$ cat src/rtl/tempsense_pkg.sv
// Shared types for the temperature-sensor sequencer: FSM state encoding and default result width.
package tempsense_pkg;

   localparam int unsigned DoutWDefault = 24;

   typedef enum logic [2:0] {
      ST_IDLE,
      ST_RST,
      ST_CONV,
      ST_CAPT,
      ST_HOLD,
      ST_WAIT
   } state_e;

endpackage

$ cat src/rtl/prim_flop_2sync.sv
// Two-flop synchronizer for bringing asynchronous levels into the clk_i domain.
// Latency 2 cycles; no backpressure (free-running sampler).
module prim_flop_2sync #(
   parameter int unsigned Width = 1
) (
   input  logic             clk_i,
   input  logic             rst_i,
   input  logic [Width-1:0] d_i,
   output logic [Width-1:0] q_o
);

   logic [Width-1:0] meta_q;
   logic [Width-1:0] sync_q;

   always_ff @(posedge clk_i or posedge rst_i) begin
      if (rst_i) begin
         meta_q <= '0;
         sync_q <= '0;
      end else begin
         meta_q <= d_i;
         sync_q <= meta_q;
      end
   end

   assign q_o = sync_q;

endmodule

$ cat src/rtl/tempsense_seq.sv
// Sequencer for one on-die temperature sensor: reset pulse, enable, DONE capture, alarm, timeout.
// Result leaves via a single-entry valid/ready slot; a blocked slot parks the FSM in HOLD.
module tempsense_seq
   import tempsense_pkg::*;
#(
   parameter int unsigned RstCycles = 4,
   parameter int unsigned TimeoutW  = 20,
   parameter int unsigned DoutW     = DoutWDefault
) (
   input  logic             clk_i,
   input  logic             rst_i,
   input  logic             start_i,
   input  logic             periodic_en_i,
   input  logic [15:0]      interval_i,
   input  logic [3:0]       conv_time_i,
   input  logic [DoutW-1:0] threshold_hi_i,
   input  logic             clear_err_i,
   output logic             sns_rst_no,
   output logic             sns_en_o,
   output logic [3:0]       sns_sel_conv_time_o,
   input  logic             sns_done_i,
   input  logic [DoutW-1:0] sns_dout_i,
   output logic             result_valid_o,
   input  logic             result_ready_i,
   output logic [DoutW-1:0] result_o,
   output logic             busy_o,
   output logic             alarm_o,
   output logic             timeout_err_o
);

   localparam int unsigned RstCntW = (RstCycles > 1) ? $clog2(RstCycles) : 1;

   state_e              state_q, state_d, load_next;
   logic [RstCntW-1:0]  rst_cnt_q, rst_cnt_d;
   logic [TimeoutW-1:0] to_cnt_q, to_cnt_d, to_cnt_inc;
   logic [15:0]         wait_cnt_q, wait_cnt_d;
   logic [3:0]          conv_time_q, conv_time_d;
   logic [DoutW-1:0]    cap_q, cap_d, result_q, result_d;
   logic                valid_q, valid_d, alarm_q, alarm_d, err_q, err_d;
   logic                sns_rst_n_q, sns_rst_n_d, per_done_q, per_done_d, done_prev_q;
   logic                done_sync, done_rise, slot_free, wait_last;

   prim_flop_2sync #(.Width(1)) u_done_sync (
      .clk_i (clk_i),
      .rst_i (rst_i),
      .d_i   (sns_done_i),
      .q_o   (done_sync)
   );

   assign done_rise  = done_sync & ~done_prev_q;
   assign slot_free  = ~valid_q | result_ready_i;
   assign to_cnt_inc = to_cnt_q + 1'b1;
   assign wait_last  = ({1'b0, wait_cnt_q} + 17'd1) >= {1'b0, interval_i};

   always_comb begin
      state_d     = state_q;
      rst_cnt_d   = rst_cnt_q;
      to_cnt_d    = '0;
      wait_cnt_d  = '0;
      conv_time_d = conv_time_q;
      cap_d       = cap_q;
      result_d    = result_q;
      valid_d     = valid_q & ~result_ready_i;
      alarm_d     = alarm_q;
      err_d       = err_q & ~clear_err_i;
      // Interval 0 skips WAIT entirely so periodic conversions run back to back.
      load_next   = ST_IDLE;
      if (periodic_en_i) begin
         load_next = (interval_i == 16'd0) ? ST_RST : ST_WAIT;
      end

      unique case (state_q)
         ST_IDLE: begin
            if (start_i || (periodic_en_i && !per_done_q)) begin
               state_d = ST_RST;
            end
         end
         ST_RST: begin
            if (rst_cnt_q == RstCntW'(RstCycles - 1)) begin
               rst_cnt_d = '0;
               state_d   = ST_CONV;
            end else begin
               rst_cnt_d = rst_cnt_q + 1'b1;
            end
         end
         ST_CONV: begin
            to_cnt_d = to_cnt_inc;
            if (done_rise) begin
               state_d = ST_CAPT;
            end else if (&to_cnt_inc) begin
               err_d   = 1'b1;
               state_d = periodic_en_i ? ST_WAIT : ST_IDLE;
            end
         end
         ST_CAPT: begin
            cap_d   = sns_dout_i;
            alarm_d = sns_dout_i > threshold_hi_i;
            if (slot_free) begin
               result_d = sns_dout_i;
               valid_d  = 1'b1;
               state_d  = load_next;
            end else begin
               state_d = ST_HOLD;
            end
         end
         ST_HOLD: begin
            if (slot_free) begin
               result_d = cap_q;
               valid_d  = 1'b1;
               state_d  = load_next;
            end
         end
         ST_WAIT: begin
            if (!periodic_en_i) begin
               state_d = ST_IDLE;
            end else if (wait_last) begin
               state_d = ST_RST;
            end else begin
               wait_cnt_d = wait_cnt_q + 16'd1;
            end
         end
         default: state_d = ST_IDLE;
      endcase

      if ((state_d == ST_RST) && (state_q != ST_RST)) begin
         conv_time_d = conv_time_i;
         rst_cnt_d   = '0;
      end

      // The sensor reset stays low after power-up until the first RST phase completes.
      sns_rst_n_d = sns_rst_n_q;
      if (state_d == ST_RST) begin
         sns_rst_n_d = 1'b0;
      end else if (state_q == ST_RST) begin
         sns_rst_n_d = 1'b1;
      end

      per_done_d = periodic_en_i & (per_done_q | (state_d == ST_RST));
   end

   always_ff @(posedge clk_i or posedge rst_i) begin
      if (rst_i) begin
         state_q     <= ST_IDLE;
         rst_cnt_q   <= '0;
         to_cnt_q    <= '0;
         wait_cnt_q  <= '0;
         conv_time_q <= '0;
         cap_q       <= '0;
         result_q    <= '0;
         valid_q     <= 1'b0;
         alarm_q     <= 1'b0;
         err_q       <= 1'b0;
         sns_rst_n_q <= 1'b0;
         per_done_q  <= 1'b0;
         done_prev_q <= 1'b0;
      end else begin
         state_q     <= state_d;
         rst_cnt_q   <= rst_cnt_d;
         to_cnt_q    <= to_cnt_d;
         wait_cnt_q  <= wait_cnt_d;
         conv_time_q <= conv_time_d;
         cap_q       <= cap_d;
         result_q    <= result_d;
         valid_q     <= valid_d;
         alarm_q     <= alarm_d;
         err_q       <= err_d;
         sns_rst_n_q <= sns_rst_n_d;
         per_done_q  <= per_done_d;
         done_prev_q <= done_sync;
      end
   end

   assign sns_rst_no          = sns_rst_n_q;
   assign sns_en_o            = (state_q == ST_CONV);
   assign sns_sel_conv_time_o = conv_time_q;
   assign result_valid_o      = valid_q;
   assign result_o            = result_q;
   assign busy_o              = (state_q != ST_IDLE);
   assign alarm_o             = alarm_q;
   assign timeout_err_o       = err_q;

endmodule

$ cat config.mk
export PLATFORM = ihp-sg13g2
export DESIGN_NAME = tempsense_seq
export DESIGN_NICKNAME = d
export VERILOG_FILES = /design/src/rtl/tempsense_pkg.sv /design/src/rtl/prim_flop_2sync.sv /design/src/rtl/tempsense_seq.sv
export SDC_FILE = /design/constraint.sdc
export NUM_CORES = 1
export LEC_CHECK = 0
export BUFFER_PORTS_ARGS = -buffer_cell sg13g2_buf_2
export CAP_MARGIN = 20
export CORE_UTILIZATION = 25
export CTS_BUF_LIST = sg13g2_buf_16
export CTS_CLUSTER_DIAMETER = 40
export CTS_CLUSTER_SIZE = 6
export DETAILED_ROUTE_END_ITERATION = 8
export GPL_TIMING_DRIVEN = 0
export HOLD_SLACK_MARGIN = 0.06
export PLACE_DENSITY = 0.53
export SYNTH_ARGS = -nofsm -noshare
export SYNTH_HDL_FRONTEND = slang
export SYNTH_HIERARCHICAL = 1
export SYNTH_SLANG_ARGS = --single-unit
$ cat constraint.sdc
create_clock -name clk_i -period 5.6 [get_ports clk_i]
set_input_delay 0.28 -clock clk_i [delete_from_list [all_inputs] [get_ports clk_i]]
set_output_delay 0.28 -clock clk_i [all_outputs]
set_load 0.005 [all_outputs]
$ cat ihp-sg13g2_excerpts/config.mk
# Excerpt of ihp-sg13g2/config.mk
# The design's config.mk overrides what is set with ?=.
export DONT_USE_CELLS += \
sg13g2_lgcp_1 \
sg13g2_sighold \
sg13g2_slgcp_1 \
sg13g2_dfrbp_2
export CORE_MARGIN ?= 17.5
export PLACE_DENSITY ?= 0.65
export MIN_ROUTING_LAYER    ?= Metal2
export MAX_ROUTING_LAYER    ?= Metal5
$ cat ihp-sg13g2_excerpts/tech.lef
# Excerpt of ihp-sg13g2/lef/sg13g2_tech.lef
LAYER Metal2
  TYPE ROUTING ;
  DIRECTION VERTICAL ;
  PITCH 0.48 ;
  WIDTH 0.20 ;
END Metal2
LAYER Metal3
  TYPE ROUTING ;
  DIRECTION HORIZONTAL ;
  PITCH 0.42 ;
  WIDTH 0.20 ;
END Metal3
LAYER Metal4
  TYPE ROUTING ;
  DIRECTION VERTICAL ;
  PITCH 0.48 ;
  WIDTH 0.20 ;
END Metal4
LAYER Metal5
  TYPE ROUTING ;
  DIRECTION HORIZONTAL ;
  PITCH 0.42 ;
  WIDTH 0.20 ;
END Metal5
# Excerpt of ihp-sg13g2/lef/sg13g2_stdcell.lef
SITE CoreSite
  CLASS CORE ;
  SIZE 0.48 BY 3.78 ;
END CoreSite
$ cat ihp-sg13g2_excerpts/setRC.tcl
# Excerpt of ihp-sg13g2/setRC.tcl
# kohm/um and pF/um, for estimates until the routed wires are extracted.
set_layer_rc -layer Metal2 -resistance 2.53519E-03 -capacitance 1.69121E-04
set_layer_rc -layer Metal3 -resistance 1.54329E-03 -capacitance 1.82832E-04
set_layer_rc -layer Metal4 -resistance 6.31424E-04 -capacitance 1.66454E-04
set_layer_rc -layer Metal5 -resistance 6.84051E-04 -capacitance 8.57431E-05
set_wire_rc -signal -resistance 2.07259E-03 -capacitance 1.73072E-04
set_wire_rc -clock -resistance 2.48603E-03 -capacitance 1.44812E-04
$ cat ihp-sg13g2_excerpts/cells.lib
/* An excerpt, not the whole library; the values are those that the flow read. It holds, for a
   selection of cell families, the type with the most instances after synthesis of run 1. Some cells
   of the worst setup path after layout of run 1 are included. Delay tables are given for some arcs
   of that path, cut to the rows and columns near its slews and loads. Of an arc's conditions, only
   those that set its delay on the path are kept. Further tables are examples, with their first few
   index points only. Everything else is left out. */
/* ihp-sg13g2/lib/sg13g2_stdcell_typ_1p20V_25C.lib */
library (sg13g2_stdcell_typ_1p20V_25C) {
  delay_model : table_lookup;
  capacitive_load_unit (1,pf);
  leakage_power_unit : "1pW";
  time_unit : "1ns";
  voltage_unit : "1V";
  nom_temperature : 25;
  nom_voltage : 1.2;
  operating_conditions (sg13g2_stdcell_typ_1p20V_25C) {
    process : 1;
    temperature : 25;
    voltage : 1.2;
  }
  lu_table_template (TIMING_DELAY_7x7ds1) {
    variable_1 : input_net_transition;
    variable_2 : total_output_net_capacitance;
  }
  power_lut_template (passive_POWER_7x1ds1) {
    variable_1 : input_transition_time;
  }
  cell (sg13g2_a21o_1) {
    area : 12.7008;
    pin (X) {
      direction : "output";
      function : "((A1*A2)+B1)";
      timing () {
        related_pin : "A2";
        timing_sense : positive_unate;
        timing_type : combinational;
        when : "!B1";
        cell_fall (TIMING_DELAY_7x7ds1) {
          index_1 ("0.174, 0.3294, 0.6408");
          index_2 ("0.001, 0.0234");
          values ( \
            "0.153553, 0.220067", \
            "0.18601, 0.25557", \
            "0.229472, 0.306266" \
          );
        }
      }
    }
    pin (A1) {
      direction : "input";
      capacitance : 0.00271758;
    }
    pin (A2) {
      direction : "input";
      capacitance : 0.00280734;
    }
    pin (B1) {
      direction : "input";
      capacitance : 0.00263163;
    }
  }
  cell (sg13g2_and2_1) {
    area : 9.072;
    pin (X) {
      direction : "output";
      function : "(A*B)";
      timing () {
        related_pin : "A";
        timing_sense : positive_unate;
        timing_type : combinational;
        cell_rise (TIMING_DELAY_7x7ds1) {
          index_1 ("0.0186, 0.0966");
          index_2 ("0.001, 0.0234");
          values ( \
            "0.0662975, 0.135082", \
            "0.0984872, 0.168245" \
          );
        }
      }
    }
    pin (A) {
      direction : "input";
      capacitance : 0.00254256;
    }
    pin (B) {
      direction : "input";
      capacitance : 0.00253612;
    }
  }
  cell (sg13g2_buf_2) {
    area : 9.072;
    pin (X) {
      direction : "output";
      function : "A";
      timing () {
        related_pin : "A";
        timing_sense : positive_unate;
        timing_type : combinational;
        cell_fall (TIMING_DELAY_7x7ds1) {
          index_1 ("0.0186, 0.0966, 0.174");
          index_2 ("0.001, 0.0468");
          values ( \
            "0.0610477, 0.122568", \
            "0.0973287, 0.160149", \
            "0.121182, 0.185907" \
          );
        }
      }
    }
    pin (A) {
      direction : "input";
      capacitance : 0.00261926;
    }
  }
  cell (sg13g2_dfrbpq_1) {
    area : 48.9888;
    cell_leakage_power : 510.516;
    pin (Q) {
      direction : "output";
      function : "IQ";
    }
    pin (CLK) {
      direction : "input";
      capacitance : 0.00276968;
      internal_power () {
        rise_power (passive_POWER_7x1ds1) {
          index_1 ("0.0186, 0.0966");
          values ( \
            "0.0110468, 0.0106605" \
          );
        }
      }
    }
    pin (D) {
      direction : "input";
      capacitance : 0.00141962;
    }
    pin (RESET_B) {
      direction : "input";
      capacitance : 0.00508666;
    }
    ff (IQ,IQN) {
      clear : "RESET_B'";
      clocked_on : "CLK";
      next_state : "D";
    }
  }
  cell (sg13g2_nand2_1) {
    area : 7.2576;
    cell_leakage_power : 81.2456;
    pin (Y) {
      direction : "output";
      function : "!(A*B)";
    }
    pin (A) {
      direction : "input";
      capacitance : 0.00288593;
    }
    pin (B) {
      direction : "input";
      capacitance : 0.00297812;
    }
  }
  cell (sg13g2_nor2_1) {
    area : 7.2576;
    cell_leakage_power : 82.9235;
    pin (Y) {
      direction : "output";
      function : "!(A+B)";
    }
    pin (A) {
      direction : "input";
      capacitance : 0.00304068;
    }
    pin (B) {
      direction : "input";
      capacitance : 0.00291906;
    }
  }
  cell (sg13g2_nor4_2) {
    area : 21.7728;
    pin (Y) {
      direction : "output";
      function : "!(A+B+C+D)";
      timing () {
        related_pin : "B";
        timing_sense : negative_unate;
        timing_type : combinational;
        cell_rise (TIMING_DELAY_7x7ds1) {
          index_1 ("0.0186, 0.0966, 0.174");
          index_2 ("0.001, 0.0468, 0.078");
          values ( \
            "0.106402, 0.381209, 0.565723", \
            "0.131772, 0.407908, 0.592791", \
            "0.148284, 0.429142, 0.614416" \
          );
        }
      }
    }
    pin (A) {
      direction : "input";
      capacitance : 0.00575888;
    }
    pin (B) {
      direction : "input";
      capacitance : 0.00571716;
    }
    pin (C) {
      direction : "input";
      capacitance : 0.00567206;
    }
    pin (D) {
      direction : "input";
      capacitance : 0.00553397;
    }
  }
  cell (sg13g2_or2_2) {
    area : 10.8864;
    pin (X) {
      direction : "output";
      function : "(A+B)";
      timing () {
        related_pin : "B";
        timing_sense : positive_unate;
        timing_type : combinational;
        cell_rise (TIMING_DELAY_7x7ds1) {
          index_1 ("0.0966, 0.174");
          index_2 ("0.001, 0.0468, 0.078");
          values ( \
            "0.102294, 0.174421, 0.217997", \
            "0.128469, 0.202712, 0.246251" \
          );
        }
      }
    }
    pin (A) {
      direction : "input";
      capacitance : 0.00245609;
    }
    pin (B) {
      direction : "input";
      capacitance : 0.00228363;
    }
  }
}
Word-level counts from Yosys, hierarchy flattened
Index checks and enable logic that the tools add are counted.
W data, S select, Z words.
{ "op_classes": {"add_sub_neg": 4, "n_lt_le_gt_ge": 2, "eq_ne": 10, "muxes": 29, "n_bitwise": 10, "n_reduce_logical": 13} }
{ "op_table": {"columns": ["op", "n"], "rows": [
  ["$mux W16", 3],
  ["$mux W24", 2],
  ["$pmux W24 S2", 1],
  ["$mux W3", 11],
  ["$gt A24 B24 Y1", 1],
  ["$add A20 B1 Y20 const B", 1],
  ["$mux W20", 1],
  ["$reduce_and A20 Y1", 1],
  ["$pmux W3 S6", 1],
  ["$add A16 B1 Y17 const B", 1],
  ["$ge A17 B16 Y1", 1],
  ["$add A16 B1 Y16 const B", 1],
  ["$logic_not A16 Y1", 1],
  ["$mux W1", 7],
  ["$eq A3 B1 Y1 const B", 2],
  ["$eq A3 B2 Y1 const B", 2],
  ["$eq A3 B3 Y1 const B", 2],
  ["$mux W2", 3],
  ["$reduce_bool A2 Y1", 3],
  ["$and A1 B1 Y1", 4],
  ["$ne A2 B2 Y1 const B", 2],
  ["$not A1 Y1", 4],
  ["$logic_not A3 Y1", 1],
  ["$ne A3 B1 Y1 const B", 1],
  ["9 further kinds", 11]
]} }
{ "word_totals": {"regBits": 101, "in_bits": 75, "out_inout_bits": 34, "word_cells": 83} }

Depth between registers and ports, before layout
Gate-level depths: netlist of run 1.
{ "logic_depth": {"word_depth": 8, "depth_mapped": 13, "ltp_nobuf": 9} }

Hierarchy
Netlist of run 1, hierarchy kept.
{ "by_module_without_submodules": {"columns": ["module", "instances", "cells_each", "area_per_inst_um2", "seq_area_each_um2"], "rows": [
  ["tempsense_seq", 1, 649, 10361.8, 4849.9],
  ["prim_flop_2sync", 1, 3, 105.2, 98.0]
]} }

Least setup slack after synthesis of run 1
Ideal clock, no wire load.
{ "synth_timing": {"path_type": "register -> register", "from": "reg wait_cnt_q[3]", "to": "reg conv_time_q[0] (netlist: sns_sel_conv_time_o[0])", "setup_ns": 0.118, "arrival_time_ns": 1.632, "slack_ns": 3.850, "stages_incl_launch_ff": 12, "path_buffers": 3, "synth_period_minus_slack_ns": 1.750, "cell_sequence": "dfrbpq_1 -> buf_8 -> nand4_1 -> buf_2 -> nor4_2 -> nand3_1 -> a21o_1 -> a221oi_1 -> or2_2 -> nand4_1 -> buf_4 -> mux2_1"} }
{ "synth_between": {"elab_chain_len": 7} }
{ "synth_lines": {"columns": ["element", "line_no", "rtl"], "rows": [
  ["start: declaration", "tempsense_seq.sv:36", "logic [15:0] wait_cnt_q, wait_cnt_d;"],
  ["start signal: assignment", "tempsense_seq.sv:160", "wait_cnt_q <= wait_cnt_d;"],
  ["$add A16 B1 Y17", "tempsense_seq.sv:53", "assign wait_last = ({1'b0, wait_cnt_q} + 17'd1) >= {1'b0, interval_i};"],
  ["$ge A17 B16 Y1", "tempsense_seq.sv:53", null],
  ["$mux W3", "tempsense_seq.sv:116", "end else if (wait_last) begin"],
  ["$mux W3", "tempsense_seq.sv:114", "if (!periodic_en_i) begin"],
  ["$pmux W3 S6", "tempsense_seq.sv:72", "unique case (state_q)"],
  ["$eq A3 B1 Y1", "tempsense_seq.sv:125", "if ((state_d == ST_RST) && (state_q != ST_RST)) begin"],
  ["$logic_and A1 B1 Y1", "tempsense_seq.sv:125", null],
  ["end signal: assignment", "tempsense_seq.sv:161", "conv_time_q <= conv_time_d;"],
  ["end: declaration", "tempsense_seq.sv:37", "logic [3:0] conv_time_q, conv_time_d;"]
]} }
No other way between the ends.
A chain may end at the register's enable or synchronous reset.

Worst setup path in the final report of run 1
{ "layout_timing": {"from": "reg wait_cnt_q[0]", "to": "reg state_q[2]"} }
{ "layout_between": {"elab_chain_len": 5} }
{ "layout_lines": {"columns": ["element", "line_no", "rtl"], "rows": [
  ["$add A16 B1 Y17", "tempsense_seq.sv:53", null],
  ["$ge A17 B16 Y1", "tempsense_seq.sv:53", null],
  ["$mux W3", "tempsense_seq.sv:116", null],
  ["$mux W3", "tempsense_seq.sv:114", null],
  ["$pmux W3 S6", "tempsense_seq.sv:72", null],
  ["via state_d[2]", "tempsense_seq.sv:33", "state_e state_q, state_d, load_next;"],
  ["end signal: assignment", "tempsense_seq.sv:157", "state_q <= state_d;"],
  ["end: declaration", "tempsense_seq.sv:33", null]
]} }
The timed path passes the listed nets, and every way through them passes these cells.

The excerpt's cells in the synthesized netlist of run 1
{ "synth_cell_usage": {"columns": ["cell", "n", "area_um2"], "rows": [
  ["dfrbpq_1", 101, 4947.9],
  ["nor2_1", 67, 486.3],
  ["nand2_1", 58, 420.9],
  ["a21o_1", 8, 101.6],
  ["and2_1", 6, 54.4],
  ["nor4_2", 1, 21.8],
  ["or2_2", 1, 10.9],
  ["buf_2", 1, 9.1],
  ["types not in the excerpt (25)", 409, 4414.2],
  ["total", 652, 10467.0]
]} }

Cell delays on the worst setup path of the routed design of run 1
Extracted parasitics: loads include the wires, and delays are computed at the effective capacitance, not at the whole load.
{ "layout_launch": {"path_type": "register -> register", "launch_clock_arrival_ns": 0.2088} }
{ "layout_path_arcs": {"columns": ["cell", "pins", "edges", "wire_delay_in_ns", "input_transition_ns", "fanout", "load_cap_pF", "arc_delay_ns"], "rows": [
  ["dfrbpq_1", "CLK->Q", "rise->rise", 0.0000, 0.0257, 1, 0.0095, 0.1844],
  ["buf_8", "A->X", "rise->rise", 0.0001, 0.0481, 3, 0.0152, 0.0757],
  ["buf_1", "A->X", "rise->rise", 0.0000, 0.0224, 8, 0.0368, 0.1538],
  ["nand4_1", "B->Y", "rise->fall", 0.0008, 0.1551, 1, 0.0040, 0.1374],
  ["buf_2", "A->X", "fall->fall", 0.0000, 0.1008, 7, 0.0346, 0.1443],
  ["nor4_2", "B->Y", "fall->rise", 0.0009, 0.0664, 7, 0.0328, 0.3131],
  ["nand3_1", "C->Y", "rise->fall", 0.0006, 0.3311, 4, 0.0170, 0.2465],
  ["a21o_1", "A2->X", "fall->fall", 0.0002, 0.1859, 1, 0.0038, 0.1644],
  ["a221oi_1", "B1->Y", "fall->rise", 0.0000, 0.0316, 1, 0.0048, 0.1340],
  ["or2_2", "B->X", "rise->rise", 0.0000, 0.1336, 3, 0.0119, 0.1322],
  ["and2_1", "A->X", "rise->rise", 0.0001, 0.0408, 1, 0.0052, 0.0885],
  ["buf_4", "A->X", "rise->rise", 0.0000, 0.0350, 2, 0.0068, 0.0843],
  ["buf_1", "A->X", "rise->rise", 0.0000, 0.0252, 8, 0.0589, 0.2168],
  ["buf_8", "A->X", "rise->rise", 0.0009, 0.2441, 3, 0.0124, 0.1391],
  ["buf_1", "A->X", "rise->rise", 0.0000, 0.0308, 8, 0.0434, 0.1757],
  ["nand2_1", "A->Y", "rise->fall", 0.0003, 0.1820, 1, 0.0020, 0.0730]
]} }
{ "layout_capture": {"arrival_time_ns": 2.6763, "t_required_ns": 5.6849, "slack_ns": 3.0086} }

==> impl_results.md, run 1 <==
* Vias in the first global route at 5280
* Largest family of logic cells by synthesized area: simple AND/OR/NAND/NOR gates
* Max-fanout violation count at 1
* Crit share post-route at 0.463
* Skew final at 0.0149 ns
* Share of cells above drive strength 1 at 0.171
* WL/cell at 27.6 um
* Global-route wire length before repair at about 35000 um
* Initial Utilization at 0.256
* GRT Total Usage at 0.0535
* Core Region at around 41000 sq um
* Critical path start-end classification: flop to flop
* GRT Residual Overflow at 0
* LEAKAGE at approximately 1800 nW
* TritonCTS clock tree: done
* Critical path data required time at 5.68 ns
* Initial DRC count at ~150
* XOR/XNOR Fraction of Synth Area at 0.0652
* Slew @ Worst Pin at 0.340 ns
* CTS H-Tree Depth at 4
* Post-synthesis instance area at 10500 sq um
* Crit-path max FO at 8
* Taps Inserted at 0
* Synth cell types at 33
* Avg Inst Size Synth at 16.1 sq um
* Yosys reg bits at 101
* Post-DP HPWL at 18300 um
* RSZ-0062 raised after global routing: no
* Die footprint at 57400 sq um
* Skew-Pair Late Insertion Delay at 0.22 ns
* Largest net degree at the start of global routing at 17
* Via Count at roughly 4900
* Pwr dens at 195 nW/um^2
* Layout net count at 892
* Final Max Tran Viols at 0
* Initial antenna violation count at 0
* WL Metal2 at 11300 um
* ANT nets after route at 0
* Post-CTS Hold Fix Bufs at 0
* Nature of the critical path startpoint: flop
* Io pins at 109
* Mux share of post-synthesis cell area at 0.0503
* Metal3 WL at 11200 um
* Setup TNS at 0 ns
* Max-cap violations at 0
* F_max at between 300 and 400 MHz
* CTS Buf Count at 17
* Root Buffer: buf_16
* Simple-gate area share of the yosys netlist at 0.236
* Vias per std cell at between 5 and 6
* Failing checks: fanout limit
* Detailed Route WL at 22800 um
* Num rows at 53
* CTS clk-pin slew, worst paths at 0.03 ns
* Crit path time final at 2.59 ns
* First drt pass iteration count at 4
* IO Port Bufs at 108
* Post-CTS Setup Bufs at 0
* Post-cts resize count at 0
* Net Count, Synth at 727
* Metal4 WL at 286 um
* Antenna Cells at 0
* Gpl congestion at a little over 0.5
* Residual DRC at 0
* CP endpoint kind: flop
* Die H at roughly 240 um
* Endpoints failing setup at 0
* Clk buf depth at 2
* Rel. slew slack at 0.864
* Sink Count at slightly above 100
* Final count of hold timing violations at 0
* Ys Warns at 4
* Post-synth top flop: dfrbpq_1
* Die Wd at approximately 240 um
* Post-synth top area share at 0.473
* Biggest area consumer among synthesized cells: dfrbpq_1
* Mapped Cells at 652
* Arr. time, crit path at 2.68 ns
* Status: finished, violations left
* HP Class: input pin to flop
* Post-synthesis compound-gate area fraction at 0.120
* Total power at 2.45 mW
* Peak supply drop at 3380 uV
* Register area share after synthesis at 0.473
* Area contributors post-synth: dfrbpq_1, mux2_1, o21ai_1
* Layout overhead on the synthesized area at 19.9%
[path summary, 6_finish.rpt]
check	start	endpoint	slack, ns	cells after the start
min in group asynchronous	rst_i	u_done_sync/meta_q	0.27	2
max in group asynchronous	rst_i	to_cnt_q[11]	4.33	6
setup / recovery	wait_cnt_q[0]	state_q[2]	3.01	15
setup reg to reg	wait_cnt_q[0]	state_q[2]	3.01	15
hold / removal	sns_done_i	u_done_sync/meta_q	0.15	1
hold reg to reg	u_done_sync/meta_q	u_done_sync/q_o	0.19	0
[per-layer routing]
| metal | GRT usage | up-vias | share of wire |
|---|---|---|---|
| Metal1 | - | 2646 | - |
| Metal5 | 0 | - | 0 |
| Metal2 | 0.122 | 2273 | 0.50 |
| Metal4 | 0 | 0 | 0.013 |
| Metal3 | 0.0946 | 27 | 0.49 |
[cells by family (layout without fill, tap and decap cells)]
logic type / count (synthesis) / count (layout)
DFF: 101 / 101
muxes: 29 / 29
and+or+nand+nor: 282 / 282
xor gates and xnor gates: 47 / 47
buffers and inverters: 68 / 242
AOI/OAI and AO/OA: 125 / 125
[power by group]
group | switching [mW] | internal, mW
Clock | 0.223 | 0.444
Sequential | 0.0647 | 1.26
Combinational | 0.217 | 0.234
[critical path: stages, from the launching register on]
cell	delay [ns]
dfrbpq_1	0.18
buf_8	0.08
buf_1	0.15
nand4_1	0.14
buf_2	0.14
nor4_2	0.31
nand3_1	0.25
a21o_1	0.16
a221oi_1	0.13
or2_2	0.13
and2_1	0.09
buf_4	0.08
buf_1	0.22
buf_8	0.14
buf_1	0.18
nand2_1	0.07
[registers in the layout (all words and copies together) (netlist names)]
register and count:
per_done_q 1, state_q 3, sns_rst_no 1, u_done_sync/q_o 1, sns_sel_conv_time_o 4, alarm_o 1, rst_cnt_q 2, u_done_sync/meta_q 1
to_cnt_q 20, wait_cnt_q 16, cap_q 24, result_valid_o 1, timeout_err_o 1, done_prev_q 1, result_o 24
[cells in the mapped netlist, types with 2 or more instances]
master	number
nand3_1	21
a21o_1	8
a21oi_1	40
buf_4	2
dfrbpq_1	101
nor4_1	5
nor3_1	9
and3_2	2
and3_1	3
nand2b_1	28
nor2_1	67
nor2b_1	46
and4_1	6
or2_1	6
mux2_1	29
buf_8	8
nand4_1	16
nand2_1	58
a221oi_1	15
inv_1	29
buf_1	27
or4_1	4
xor2_1	25
xnor2_1	22
nand3b_1	2
o21ai_1	56
and2_1	6
a22oi_1	6
[cell type report]
class | instances | area [sq um]
fillers | 2726 | 28300
flip-flops and latches | 101 | 4950
multi-input cells | 483 | 4930
repair buffers | 146 | 1260
clock buffers | 17 | 771
plain buffers | 38 | 423
inverters | 30 | 165
clock inverters | 11 | 59.9
[layout by cell type (no fill, tap or decap), types with 15 or more instances in the layout]
cell / Yosys / layout
o21ai_1: 56 / 56
inv_1: 29 / 40
nand4_1: 16 / 16
nand3_1: 21 / 21
buf_2: 1 / 109
nor2_1: 67 / 67
a221oi_1: 15 / 15
mux2_1: 29 / 29
buf_16: 0 / 17
xnor2_1: 22 / 22
dfrbpq_1: 101 / 101
nand2b_1: 28 / 28
nor2b_1: 46 / 46
nand2_1: 58 / 58
a21oi_1: 40 / 40
buf_1: 27 / 65
xor2_1: 25 / 25
[through the flow]
step / hold slack (ns) / worst slack [ns] / std cells / instance area (sq um) / utilization
after global placement: 0.184 / 2.47 / 760 / 11400 / 0.280
after global routing: 0.123 / 2.73 / 826 / 12600 / 0.307
after CTS: 0.128 / 2.97 / 826 / 12600 / 0.307
after floorplan: 0.184 / 3.41 / 652 / 10500 / -
after detailed placement: 0.184 / 2.98 / 798 / 11700 / 0.287
final: 0.153 / 3.01 / 826 / 12600 / 0.307
Note: power is estimated with default switching activity, not from simulation.
==> inputs of run 2 (changes only) <==
ABC_AREA = 1   (was unset)
clock period = 2.7 ns   (was 5.6 ns; I/O delays follow)
==> impl_results.md, run 2 <==
* Residual DRC at 0 (unchanged)
* Worst Path Buf+Inv at 5 (was 7)
* Status: finished, violations left (unchanged)
* Post-DP HPWL at 17200 um (was 18300 um)
* Detailed Route WL at 21300 um (was 22800 um)
* TritonCTS clock tree: done (unchanged)
* Skew-Pair Late Insertion Delay at 0.22 ns (about the same)
* Final count of hold timing violations at 0 (unchanged)
* GRT Total Usage at 0.0536 (was 0.0535)
* Crit path time final at 2.38 ns (was 2.59 ns)
* Initial DRC count at 203 (was 146)
* CP top delay family: simple AND/OR/NAND/NOR gates (was buffers and inverters)
* Largest net degree at the start of global routing at 17 (unchanged)
* Die footprint at 53300 sq um (was 57400 sq um)
* Crit-path max FO at 8 (unchanged)
* Max-cap violations at 0 (unchanged)
* Io pins at 109 (unchanged)
* Global-route wire length before repair at 32500 um (was 35300 um)
* Reg2reg setup slack at 0.32 ns (was 3.01 ns)
* Max-fanout violation count at 1 (unchanged)
* Post-synth top area share at 0.516 (was 0.473)
* GRT Residual Overflow at 0 (unchanged)
* Share of cells above drive strength 1 at 0.185 (was 0.171)
* Initial Utilization at 0.255 (was 0.256)
* Peak supply drop at 9180 uV (was 3380 uV)
* Net Count, Synth at 743 (was 727)
* Pre-CTS WS at 0.192 ns (was 2.98 ns)
* Initial antenna violation count at 0 (unchanged)
* Critical path start-end classification: flop to flop (unchanged)
* Crit-path max cell delay at 0.21 ns (was 0.31 ns)
* Nature of the critical path startpoint: flop (unchanged)
* Register area share after synthesis at 0.516 (was 0.473)
* Crit-path slowest cell: dfrbpq_1 (was nor4_2)
* Skew final at 0.00455 ns (was 0.0149 ns)
* Post-synth top flop: dfrbpq_1 (unchanged)
* Reg2reg end: wait_cnt_q[13] (was state_q[2])
* Endpoints failing setup at 0 (unchanged)
* Crit path cell chain: nand3_1 -> nor2b_2 -> nand4_1 -> nor2_2 -> nand2_2 -> nor2_2 -> nand4_1 -> buf_4 -> nor2_2 -> nand2_1 -> nand2b_1 -> nand2_1 -> a22oi_1 -> nand2_1 -> nand2_2 -> buf_4 -> buf_1 -> buf_1 -> buf_2 -> nor2_1 (was buf_8 -> buf_1 -> nand4_1 -> buf_2 -> nor4_2 -> nand3_1 -> a21o_1 -> a221oi_1 -> or2_2 -> and2_1 -> buf_4 -> buf_1 -> buf_8 -> buf_1 -> nand2_1)
* Crit share post-route at 0.882 (was 0.463)
* Synth cell types at 28 (was 33)
* Final Non-Filler Cells at 842 (was 826)
* CTS clk-pin slew, worst paths at 0.03 ns (about the same)
* Final Max Tran Viols at 0 (unchanged)
* Min-delay src: conv_time_i[0] (was sns_done_i)
* Antenna Cells at 0 (unchanged)
* F_max at 420 MHz (was 386 MHz)
* Hold Path Cell Cnt at 3 (was 1)
* Num rows at 51 (was 53)
* WL/cell at 25.3 um (was 27.6 um)
* Commonest cells in the netlist: nand2_1, dfrbpq_1, nor2_1, inv_1, o21ai_1 (was dfrbpq_1, nor2_1, nand2_1, o21ai_1, nor2b_1)
* Rel. slew slack at 0.892 (was 0.864)
* CP endpoint kind: flop (unchanged)
* Taps Inserted at 0 (unchanged)
* ANT nets after route at 0 (unchanged)
* Worst r2r src: wait_cnt_q[0] (unchanged)
* Register-to-Register Path Depth at 20 (was 15)
* Fillers at 2596 (was 2726)
* Setup ws final at 0.318 ns (was 3.01 ns)
* Biggest area consumer among synthesized cells: dfrbpq_1 (unchanged)
* Gpl congestion at 0.522 (was 0.505)
* Post-synthesis instance area at 9590 sq um (was 10500 sq um)
* CTS H-Tree Depth at 4 (unchanged)
* RSZ-0062 raised after global routing: no (unchanged)
* Clk buf depth at 2 (unchanged)
* Arr. time, crit path at 2.48 ns (was 2.68 ns)
* Pwr dens at 448 nW/um^2 (was 195 nW/um^2)
* Crit path depth at 20 (was 15)
* Setup TNS at 0 ns (unchanged)
* Layout overhead on the synthesized area at 21.9% (was 19.9%)
* LEAKAGE at 1660 nW (was 1840 nW)
* Die Wd at 231 um (was 240 um)
* Die H at 231 um (was 240 um)
* Via Count at 4675 (was 4946)
* Final core utilization at 0.311 (was 0.307)
* IO Port Bufs at 108 (unchanged)
* Commonest cells after routing, fill and taps aside: nand2_1, buf_2, dfrbpq_1 (was buf_2, dfrbpq_1, nor2_1)
* First drt pass iteration count at 4 (unchanged)
* HP Class: input pin to flop (unchanged)
* Slew @ Worst Pin at 0.271 ns (was 0.340 ns)
* Mapped Cells at 668 (was 652)
* Commonest non-fill, non-tap cell in the layout: nand2_1 (was buf_2)
* CTS Buf Count at 17 (unchanged)
* Placed cells at 811 (was 798)
* Ys Warns at 4 (unchanged)
* Root Buffer: buf_16 (unchanged)
* Hold endpoint: sns_sel_conv_time_o[0] (was u_done_sync/meta_q)
* Yosys reg bits at 101 (unchanged)
* Critical path data required time at 2.79 ns (was 5.68 ns)
* Layout net count at 908 (was 892)
* Most common cell in the netlist: nand2_1 (was dfrbpq_1)
* Area contributors post-synth: dfrbpq_1, nand2_1, nor2_1 (was dfrbpq_1, mux2_1, o21ai_1)
* Avg Inst Size Synth at 14.4 sq um (was 16.1 sq um)
* Vias per std cell at 5.55 (was 5.99)
* Sink Count at 101 (unchanged)
* Core Region at 37700 sq um (was 40900 sq um)
* Failing checks: fanout limit (unchanged)
* Vias in the first global route at 4960 (was 5280)
## run 2: cell types whose count changed after synthesis, sizes merged, moves of 13 or more
cell / before / now
inv: 30 / 82
buf: 38 / 21
nor2: 67 / 100
nand2b: 28 / 15
mux2: 29 / 0
nand2: 58 / 137
nor2b: 46 / 15
xor2: 25 / 1
## run 2: what timing repair did
action	in CTS	in global routing
hold buffers	1	0
resized for setup	0	1
setup buffers	0	2
endpoints found under the hold margin	1	0
setup endpoints to repair	0	9
## run 2: tightest hold or removal path, stage by stage
cell and delay [ns]:
buf_2 0.06, nand4_1 0.04, nand2_1 0.04
## run 2: final cells by class
cell class                 instances  area (sq um)  share of cell area
sequential                       101          4950               0.423
clock inverter                    11          59.9             0.00512
multi-input combinational        464          4030               0.345
clock buffer                      17           771              0.0659
inverter                          82           454              0.0388
buffer                            21           160              0.0136
timing repair buffer             146          1270               0.109
## run 2: worst max path at each step
stage	end	start	slack, ns
2_1_floorplan	alarm_o	rst_i	0.65
3_3_place_gp	cap_q[16]	rst_i	-0.23
3_5_place_dp	wait_cnt_q[6]	wait_cnt_q[0]	0.19
4_1_cts	wait_cnt_q[13]	wait_cnt_q[0]	0.18
5_1_grt	wait_cnt_q[5]	wait_cnt_q[0]	0.01
6_report	wait_cnt_q[13]	wait_cnt_q[0]	0.32
## run 2: routing by layer
layer,vias to the layer above,track usage,wire length (um)
Metal1,2584,-,-
Metal2,2065,0.127,11600
Metal3,26,0.0908,9660
Metal4,0,0,116
Metal5,-,0,0
## run 2: power breakdown
group	switching, mW	internal (mW)
clock network	0.457	0.921
logic	0.625	0.428
registers	0.149	2.66
## run 2: kinds of logic after synthesis
kind of cell	Yosys count	synth area share
AOI/OAI and AO/OA	119	0.118
xor gates and xnor gates	13	0.0197
and+or+nand+nor	332	0.282
buffers and inverters	103	0.0639
DFF	101	0.516
## run 2: through the flow
| step | area, sq um | total power, mW | hold WS, ns |
|---|---|---|---|
| after floorplan | 9590 | 3.39 | 0.167 |
| after global placement | 10600 | 3.86 | 0.185 |
| after detailed placement | 10800 | 3.90 | 0.184 |
| after CTS | 11700 | 5.30 | 0.0647 |
| after global routing | 11700 | 5.52 | 0.0677 |
| final | 11700 | 5.24 | 0.0871 |
